### config.mk
export PLATFORM = asap7
export DESIGN_NAME = sector_timing_ctrl
export DESIGN_NICKNAME = d
export VERILOG_FILES = /design/src/rtl/sector_timing_ctrl.sv
export SDC_FILE = /design/constraint.sdc
export NUM_CORES = 1
export LEC_CHECK = 0
export BUFFER_PORTS_ARGS = -buffer_cell BUFx2_ASAP7_75t_R
export CORE_MARGIN = 1
export CORE_UTILIZATION = 65
export CORNER = TC
export CTS_CLUSTER_DIAMETER = 15
export DETAILED_ROUTE_END_ITERATION = 16
export PLACE_DENSITY = 0.87
export SLEW_MARGIN = 15
export SYNTH_ARGS = -nofsm -noshare
export SYNTH_HDL_FRONTEND = slang
export SYNTH_SLANG_ARGS = --single-unit
### constraint.sdc
# times in ps, capacitances in fF
create_clock -name clock -period 657 [get_ports clock]
set_clock_uncertainty 5 [all_clocks]
set_input_delay 131.4 -clock clock [delete_from_list [all_inputs] [get_ports clock]]
set_output_delay 131.4 -clock clock [all_outputs]
set_load 2 [all_outputs]
### src/rtl/sector_timing_ctrl.sv
// Rotational timing sequencer: spin-up delay, sector/index marks, sector address,
// and single-sector access windows, all advanced by a 1 us clock enable.
module sector_timing_ctrl #(
  parameter int SECTORS_PER_REV = 12,
  parameter int SECTOR_USEC     = 3333,
  parameter int PULSE_USEC      = 5,
  parameter int INDEX_LEAD_USEC = 600,
  parameter int GUARD_USEC      = 40,
  parameter int SPINUP_USEC     = 1000
) (
  input  logic       clock,
  input  logic       reset,
  input  logic       clkenbl_1usec,
  input  logic       spin_enable,
  input  logic       access_req,
  input  logic [3:0] access_sector,
  output logic       drive_ready,
  output logic       sector_pulse,
  output logic       index_pulse,
  output logic [3:0] sector_address,
  output logic       sector_start,
  output logic       access_busy,
  output logic       access_gate,
  output logic       access_done,
  output logic       access_error
);

  localparam int               SPIN_W      = $clog2(SPINUP_USEC + 1);
  localparam logic [SPIN_W-1:0] SPIN_LAST  = SPIN_W'(SPINUP_USEC - 1);
  localparam logic [11:0]      SECTOR_LAST = 12'(SECTOR_USEC - 1);
  localparam logic [11:0]      PULSE_END   = 12'(PULSE_USEC);
  localparam logic [11:0]      INDEX_START = 12'(SECTOR_USEC - INDEX_LEAD_USEC);
  localparam logic [11:0]      INDEX_END   = 12'(SECTOR_USEC - INDEX_LEAD_USEC + PULSE_USEC);
  localparam logic [11:0]      GATE_END    = 12'(SECTOR_USEC - GUARD_USEC);
  localparam logic [3:0]       SECTOR_MAX  = 4'(SECTORS_PER_REV - 1);

  typedef enum logic [1:0] {S_IDLE, S_SPINUP, S_RUN} rot_state_t;
  typedef enum logic [1:0] {A_IDLE, A_WAIT, A_GATE} acc_state_t;

  rot_state_t        r_state, w_state_next;
  acc_state_t        r_acc_state, w_acc_next;
  logic [11:0]       r_count, w_count_next;
  logic [SPIN_W-1:0] r_spin, w_spin_next;
  logic [3:0]        r_sector, w_sector_next;
  logic [3:0]        r_target, w_target_next;
  logic              r_wrap, w_wrap_next;
  logic              w_run, w_accept, w_error_next, w_done_next;

  assign w_run    = spin_enable && (r_state == S_RUN);
  assign w_accept = w_run && (access_sector <= SECTOR_MAX);

  always_comb begin
    // NOTE: every signal driven here gets a default first, so no path can infer a latch.
    w_state_next  = r_state;
    w_count_next  = r_count;
    w_spin_next   = r_spin;
    w_sector_next = r_sector;
    w_wrap_next   = 1'b0;
    w_acc_next    = r_acc_state;
    w_target_next = r_target;
    w_error_next  = 1'b0;
    w_done_next   = 1'b0;

    case (r_state)
      S_IDLE: w_state_next = S_SPINUP;
      S_SPINUP:
        if (clkenbl_1usec) begin
          if (r_spin == SPIN_LAST) begin
            w_state_next  = S_RUN;
            w_spin_next   = '0;
            w_count_next  = '0;
            w_sector_next = '0;
            w_wrap_next   = 1'b1;
          end else begin
            w_spin_next = r_spin + SPIN_W'(1);
          end
        end
      S_RUN:
        if (clkenbl_1usec) begin
          if (r_count == SECTOR_LAST) begin
            w_count_next  = '0;
            w_sector_next = (r_sector == SECTOR_MAX) ? 4'd0 : r_sector + 4'd1;
            w_wrap_next   = 1'b1;
          end else begin
            w_count_next = r_count + 12'd1;
          end
        end
      default: w_state_next = S_IDLE;
    endcase

    // r_wrap marks the first clock of a new sector, so a window only ever opens at a sector start.
    case (r_acc_state)
      A_IDLE:
        if (access_req) begin
          if (w_accept) begin
            w_acc_next    = A_WAIT;
            w_target_next = access_sector;
          end else begin
            w_error_next = 1'b1;
          end
        end
      A_WAIT:
        if (r_wrap && (r_sector == r_target)) w_acc_next = A_GATE;
      A_GATE:
        if (r_count == GATE_END) begin
          w_acc_next  = A_IDLE;
          w_done_next = 1'b1;
        end
      default: w_acc_next = A_IDLE;
    endcase

    if (!spin_enable) begin
      w_state_next  = S_IDLE;
      w_count_next  = '0;
      w_spin_next   = '0;
      w_sector_next = '0;
      w_wrap_next   = 1'b0;
      w_acc_next    = A_IDLE;
      w_target_next = '0;
      w_done_next   = 1'b0;
    end
  end

  // NOTE: sequential state uses non-blocking assignments so every register samples pre-edge values.
  always_ff @(posedge clock or posedge reset) begin
    if (reset) begin
      r_state        <= S_IDLE;
      r_acc_state    <= A_IDLE;
      r_count        <= '0;
      r_spin         <= '0;
      r_sector       <= '0;
      r_target       <= '0;
      r_wrap         <= 1'b0;
      drive_ready    <= 1'b0;
      sector_pulse   <= 1'b0;
      index_pulse    <= 1'b0;
      sector_address <= '0;
      sector_start   <= 1'b0;
      access_busy    <= 1'b0;
      access_gate    <= 1'b0;
      access_done    <= 1'b0;
      access_error   <= 1'b0;
    end else begin
      r_state     <= w_state_next;
      r_acc_state <= w_acc_next;
      r_count     <= w_count_next;
      r_spin      <= w_spin_next;
      r_sector    <= w_sector_next;
      r_target    <= w_target_next;
      r_wrap      <= w_wrap_next;
      // Decodes read the current count/sector, giving a uniform one-clock lag on all marks.
      drive_ready    <= w_run;
      sector_pulse   <= w_run && (r_count < PULSE_END);
      index_pulse    <= w_run && (r_sector == SECTOR_MAX) &&
                        (r_count >= INDEX_START) && (r_count < INDEX_END);
      sector_address <= w_run ? r_sector : 4'd0;
      sector_start   <= w_run && r_wrap;
      access_busy    <= (w_acc_next != A_IDLE);
      access_gate    <= w_run && (r_acc_state == A_GATE) &&
                        (r_count >= PULSE_END) && (r_count < GATE_END);
      access_done    <= w_done_next;
      access_error   <= w_error_next;
    end
  end

endmodule
==> flow_summary.json, run 1 <==
{
  "status": "completed",
  "period_minus_slack_ps": 394.4,
  "ant_nets": 0,
  "cts.sink_count": 47,
  "grt_pass1_vias": 2250,
  "slew_viol_final": 0,
  "drtIter0Drc": 85,
  "fp.dieW_um": 9.636,
  "syn_to_final_growth_pct": 12.38,
  "avgRoutedWirePerCell_um": 1.587,
  "tightestPinTransition_ps": 197.7,
  "min_path_type": "flop to flop",
  "gp_congestion": 0.5605,
  "wl_m4_um": 59,
  "cts_tree": "done",
  "hold_ws_ps": 47.42,
  "setup_viol": 0,
  "cts_buffer_depth": 2,
  "wl_m2_um": 223,
  "ys_ff_latch": 47,
  "std_cell_rows": 27,
  "crit_required_ps": 691,
  "r2r_cells": 5,
  "grt_pass1_wl_um": 980,
  "ir_drop_mv": 0.7889,
  "ios": 21,
  "critPathKind": "input pin to flop",
  "ys_seq_area_frac": 0.4700,
  "die_h_um": 9.636,
  "clock_latency_ps": 56,
  "rsz0062_at_grt": "false",
  "syn_inst": 258,
  "cts_root_buffer": "BUFx2",
  "nets": 327,
  "drc": 0,
  "hold_violations": 0,
  "dr_wl_m3_um": 294,
  "crit_path_start_kind": "input pin",
  "fp.dieArea_sq_um": 92.85,
  "core_sq_um": 55.11,
  "synthTopCellsByArea": "DFFASRHQNx1 47%, AND3x1 3.9%, NAND2x1 3.9%, INVx1 3.8%, OA21x2 3.8%",
  "netlist_area_sq_um": 37.91,
  "postCtsSetupRepairBufs": 0,
  "first_pass_iters": 4,
  "synth.distinct_cells": 31,
  "synth_top_area_cell": "DFFASRHQNx1",
  "ys_warn_count": 1,
  "wl_um": 592,
  "layout-drive-gt1-share": 0.2508,
  "power_density_mw_per_mm2": 2426,
  "arrival_ps": 428,
  "max-cap-violations": 0,
  "antenna_cells": 0,
  "fillers": 275,
  "grt_overflow": 0,
  "maxSlewHeadroom": 0.3821,
  "viasPerCell": 6.710,
  "cp-end-kind": "flop",
  "htreeDepth": 2,
  "initial_utilization": 0.6878,
  "hold_buffers": 0,
  "ctsResizeCount": 0,
  "cellLeakagePower_uw": 0.02877,
  "path_max_fanout": 18,
  "whs_path_depth": 1,
  "place_hpwl_um": 446.5,
  "path_clk_slew_ps": 41,
  "fin_crit_sh": 0.6003,
  "finalPower_uw": 103.4,
  "finalSetupTns_ps": 0,
  "fin_util": 0.7730,
  "max_freq_mhz": 2535,
  "vias": 2503,
  "grt_max_degree": 48,
  "yosysTopAreaCellShare": 0.4700,
  "cts_made_buffers": 5,
  "numPortBuffers": 20,
  "grt_usage": 0.08374,
  "avgSynthCellArea_sq_um": 0.1469
}
synth_stat cells:
library cell	n
OAI22x1	1
NOR3x1	4
BUFx6f	2
AO21x2	2
AND2x2	10
AOI21x1	6
BUFx3	6
AO221x1	1
OAI21x1	8
AND5x2	2
OA21x2	14
AND5x1	4
AOI221x1	1
AND3x1	17
OR5x1	5
OR3x1	14
XOR2x2	6
TIEHIx1	1
OR2x2	9
OR4x1	7
NOR2x1	11
AO21x1	5
DFFASRHQNx1	47
NAND3x1	3
AOI211x1	1
AO32x1	3
OA211x2	8
INVx1	33
NAND2x1	17
BUFx2	5
AND4x1	5
per-layer routing:
| metal | GRT usage | part of all wire |
|---|---|---|
| M6 | 0 | 0 |
| M4 | 0.02447 | 0.10 |
| M3 | 0.1662 | 0.50 |
| M2 | 0.1943 | 0.38 |
| M5 | 0.02602 | 0.025 |
| M7 | 0 | 0 |
per-stage QoR:
step	worst slack [ps]	instance area, sq um	std cells
2_1_floorplan	318.1	39.92	304
3_3_place_gp	216.4	41.79	365
3_5_place_dp	208.2	41.79	365
4_1_cts	268.8	42.60	373
5_1_grt	257.0	42.60	373
6_report	262.6	42.60	373
state kept, by name (all words and copies together), names as in the netlist, 2 cells and up:
| name | count |
|---|---|
| r_count | 12 |
| r_state | 2 |
| r_sector | 4 |
| r_acc_state | 2 |
| sector_address | 4 |
| r_spin | 10 |
| r_target | 4 |
layout make-up:
cell class | count | area [sq um] | share of cell area
Sequential cell | 47 | 17.82 | 0.4182
Multi-Input combinational cell | 164 | 17.42 | 0.4090
Tie cell | 47 | 2.056 | 0.04825
Tap cell | 54 | 1.575 | 0.03696
Timing Repair Buffer | 20 | 1.458 | 0.03422
Inverter | 33 | 1.458 | 0.03422
Clock buffer | 7 | 0.7436 | 0.01745
Clock inverter | 1 | 0.07290 | 0.001711
cells in the final DEF, fill, tap and decap left out, types with 2 or more instances in the layout:
cell type | Yosys | layout
OA211x2 | 8 | 8
NAND2x1 | 17 | 17
AND3x1 | 17 | 17
OA21x2 | 14 | 14
OR3x1 | 14 | 14
OAI21x1 | 8 | 8
AND4x1 | 5 | 5
XOR2x2 | 6 | 6
OR2x2 | 9 | 9
NOR2x1 | 11 | 11
AND2x2 | 10 | 10
NAND3x1 | 3 | 3
AND5x1 | 4 | 4
INVx1 | 33 | 32
AOI21x1 | 6 | 6
DFFASRHQNx1 | 47 | 47
BUFx2 | 5 | 25
OR4x1 | 7 | 7
NOR3x1 | 4 | 4
AO32x1 | 3 | 3
AND5x2 | 2 | 2
OR5x1 | 5 | 5
AO21x2 | 2 | 2
TIEHIx1 | 1 | 47
AO21x1 | 5 | 5
critical path: stages:
cell and delay [ps]:
BUFx2 37, INVx1 31, OR3x1 62, INVx1 62
NAND3x1 48, NAND2x1 22, OA211x2 29
power by group:
group          total (uW)  switching [uW]  internal, uW
clock                46.0            26.1          19.9
sequential           47.5           0.667          46.9
combinational        9.85            7.34          2.49
total                 103            34.1          69.2
final timing paths:
check	slack (ps)	startpoint	end
max in group asynchronous	495	reset	r_count[6]
min	47	r_wrap	sector_start
min reg2reg	47	r_wrap	sector_start
max reg2reg	295	r_spin[0]	r_count[10]
max	263	spin_enable	r_target[3]
min in group asynchronous	109	reset	sector_address[0]
cell families after synthesis:
| logic type | after synthesis | share of synthesized area |
|---|---|---|
| buffers and inverters | 46 | 0.06923 |
| and+or+nand+nor | 108 | 0.2850 |
| AOI/OAI and AO/OA | 50 | 0.1492 |
| DFF | 47 | 0.4700 |
| xor gates and xnor gates | 6 | 0.02538 |
| other | 1 | 0.001154 |
Note: power is estimated with default switching activity, not from simulation.
==> inputs of run 2 (changes only) <==
--- a/config.mk
+++ b/config.mk
@@ -7,11 +7,11 @@
 export LEC_CHECK = 0
 export BUFFER_PORTS_ARGS = -buffer_cell BUFx2_ASAP7_75t_R
 export CORE_MARGIN = 1
-export CORE_UTILIZATION = 65
+export CORE_UTILIZATION = 54
 export CORNER = TC
 export CTS_CLUSTER_DIAMETER = 15
 export DETAILED_ROUTE_END_ITERATION = 16
-export PLACE_DENSITY = 0.87
+export PLACE_DENSITY = 0.77
 export SLEW_MARGIN = 15
 export SYNTH_ARGS = -nofsm -noshare
 export SYNTH_HDL_FRONTEND = slang
==> constraint.sdc (replaced) <==
# times in ps, capacitances in fF
create_clock -name clock -period 350 [get_ports clock]
set_clock_uncertainty 5 [all_clocks]
set_input_delay 70 -clock clock [delete_from_list [all_inputs] [get_ports clock]]
set_output_delay 70 -clock clock [all_outputs]
set_load 2 [all_outputs]
==> run 2 against run 1 <==
Combinational power is 95% higher. Count of clock-buffer cells in the layout is 1 lower. Flip-flop and latch count stayed put. Via count is 1.2% higher. Non-clock buffer count is 8 higher.
==> flow_summary.json, run 2 (synthesis gave the netlist of run 1 again) <==
{
  "clock_latency_ps": 58,
  "drtIter0Drc": 90,
  "crit_chain": "OR3x1 > NOR3x1 > AO221x1 > BUFx3 > AND2x2 > AO32x1",
  "tightestPinTransition_ps": 199.6,
  "dp_slack_ps": 21.12,
  "grt_pass1_wl_um": 1031,
  "maxSlewHeadroom": 0.3763,
  "worst_slack_ps": 15.08,
  "postCtsSetupRepairBufs": 0,
  "endpoint": "r_count[8]",
  "drc": 0,
  "viasPerCell": 6.543,
  "largest_register": "r_count",
  "syn_to_final_growth_pct": 14.50,
  "fp.dieW_um": 10.38,
  "r2r_start": "r_spin[0]",
  "cp_slowest_cell": "DFFASRHQNx1",
  "grt_usage": 0.07199,
  "cts.sink_count": 47,
  "vias": 2532,
  "wl_um": 606,
  "cts_tree": "done",
  "cts_made_buffers": 5,
  "place_hpwl_um": 452,
  "rsz0062_at_grt": "false",
  "ant_nets": 0,
  "hold_ws_ps": 25.88,
  "ios": 21,
  "largest_reg_flops": 12,
  "final_cell_mix": "47 x DFFASRHQNx1, 47 x TIEHIx1, 32 x INVx1, 25 x BUFx2",
  "setup_viol": 0,
  "reg2reg_to": "r_count[8]",
  "fin_cells": 387,
  "critPathKind": "flop to flop",
  "initial_utilization": 0.5628,
  "path_max_fanout": 9,
  "min_path_type": "input pin to flop",
  "antenna_cells": 0,
  "arrival_ps": 370,
  "reg_top3": "r_count: 12 flops, r_spin: 10 flops",
  "die_h_um": 10.38,
  "hold_violations": 0,
  "cts_root_buffer": "BUFx2",
  "core_sq_um": 67.36,
  "max_freq_mhz": 2986,
  "nets": 335,
  "r2r_cells": 6,
  "grt_pass1_vias": 2327,
  "path_clk_slew_ps": 43,
  "cts_buffer_depth": 2,
  "fp.dieArea_sq_um": 107.7,
  "critical_path.startpoint": "r_spin[0]",
  "slew_viol_final": 0,
  "max-cap-violations": 0,
  "crit_required_ps": 385,
  "worstHoldStart": "clkenbl_1usec",
  "ctsResizeCount": 0,
  "placed_cells_incl_taps": 379,
  "gp_congestion": 0.5341,
  "ir_drop_mv": 1.730,
  "first_pass_iters": 4,
  "grt_overflow": 0,
  "hold_buffers": 0,
  "layout-drive-gt1-share": 0.2691,
  "std_cell_rows": 30,
  "status": "completed",
  "crit_path_max_incr_delay_ps": 75,
  "htreeDepth": 2,
  "cellLeakagePower_uw": 0.03001,
  "fin_crit_sh": 0.9569,
  "power_density_mw_per_mm2": 4388,
  "finalSetupTns_ps": 0,
  "avgRoutedWirePerCell_um": 1.566,
  "cp-end-kind": "flop",
  "numPortBuffers": 20,
  "ff2ff_setup_slack_ps": 15,
  "grt_max_degree": 48,
  "crit_path_start_kind": "flop",
  "period_minus_slack_ps": 334.9
}
==> run 2: cell count changes in the layout (fill, tap and decap cells not counted) <==
cell   before  now
BUFx3       0    8
BUFx8       1    0
INVx5       0    1
==> run 2: stage by stage <==
| step | power (uW) | util | instance area (sq um) |
|---|---|---|---|
| 2_1_floorplan | 107.7 | - | 39.92 |
| 3_3_place_gp | 111.7 | 0.6333 | 42.66 |
| 3_5_place_dp | 111.7 | 0.6333 | 42.66 |
| 4_1_cts | 191.6 | 0.6444 | 43.40 |
| 5_1_grt | 197.0 | 0.6444 | 43.40 |
| 6_report | 190.5 | 0.6444 | 43.40 |
==> run 2: cell type report <==
type                       count  area (sq um)
fill                         386         23.95
sequential                    47         17.82
multi-input combinational    164         17.42
timing repair buffer          28         2.158
tie                           47         2.056
tap                           60         1.750
inverter                      33         1.458
clock buffer                   6        0.5686
clock inverter                 2        0.1750
==> run 2: per-layer routing <==
layer | vias up | track usage | wire length (um)
M7 | - | 0 | 0
M6 | 0 | 0 | 0
M5 | 0 | 0.01663 | 13
M4 | 15 | 0.01971 | 46
M3 | 140 | 0.1462 | 306
M2 | 1397 | 0.1684 | 240
M1 | 980 | - | -
==> run 2: how the worst min path moves through the flow <==
stage | end | cells past startpoint
after CTS | r_wrap | 2
final | r_state[0] | 2
after global routing | r_wrap | 2
after detailed placement | sector_start | 1
after global placement | sector_start | 1
after floorplan | sector_start | 1
==> run 2: where the power goes <==
part / switching, uW / internal [uW] / leakage, uW
logic: 14.0 / 5.23 / 0.0225
clock network: 52.4 / 29.7 / 0.000853
registers: 1.21 / 87.9 / 0.00670
==> run 2: critical path, delay by kind of cell (launching register included) <==
kind / cells / cell delay, ps
flip-flops: 1 / 75
buffers and inverters: 1 / 40
AO/OA/AOI/OAI: 2 / 93
AND/OR/NAND/NOR: 3 / 101
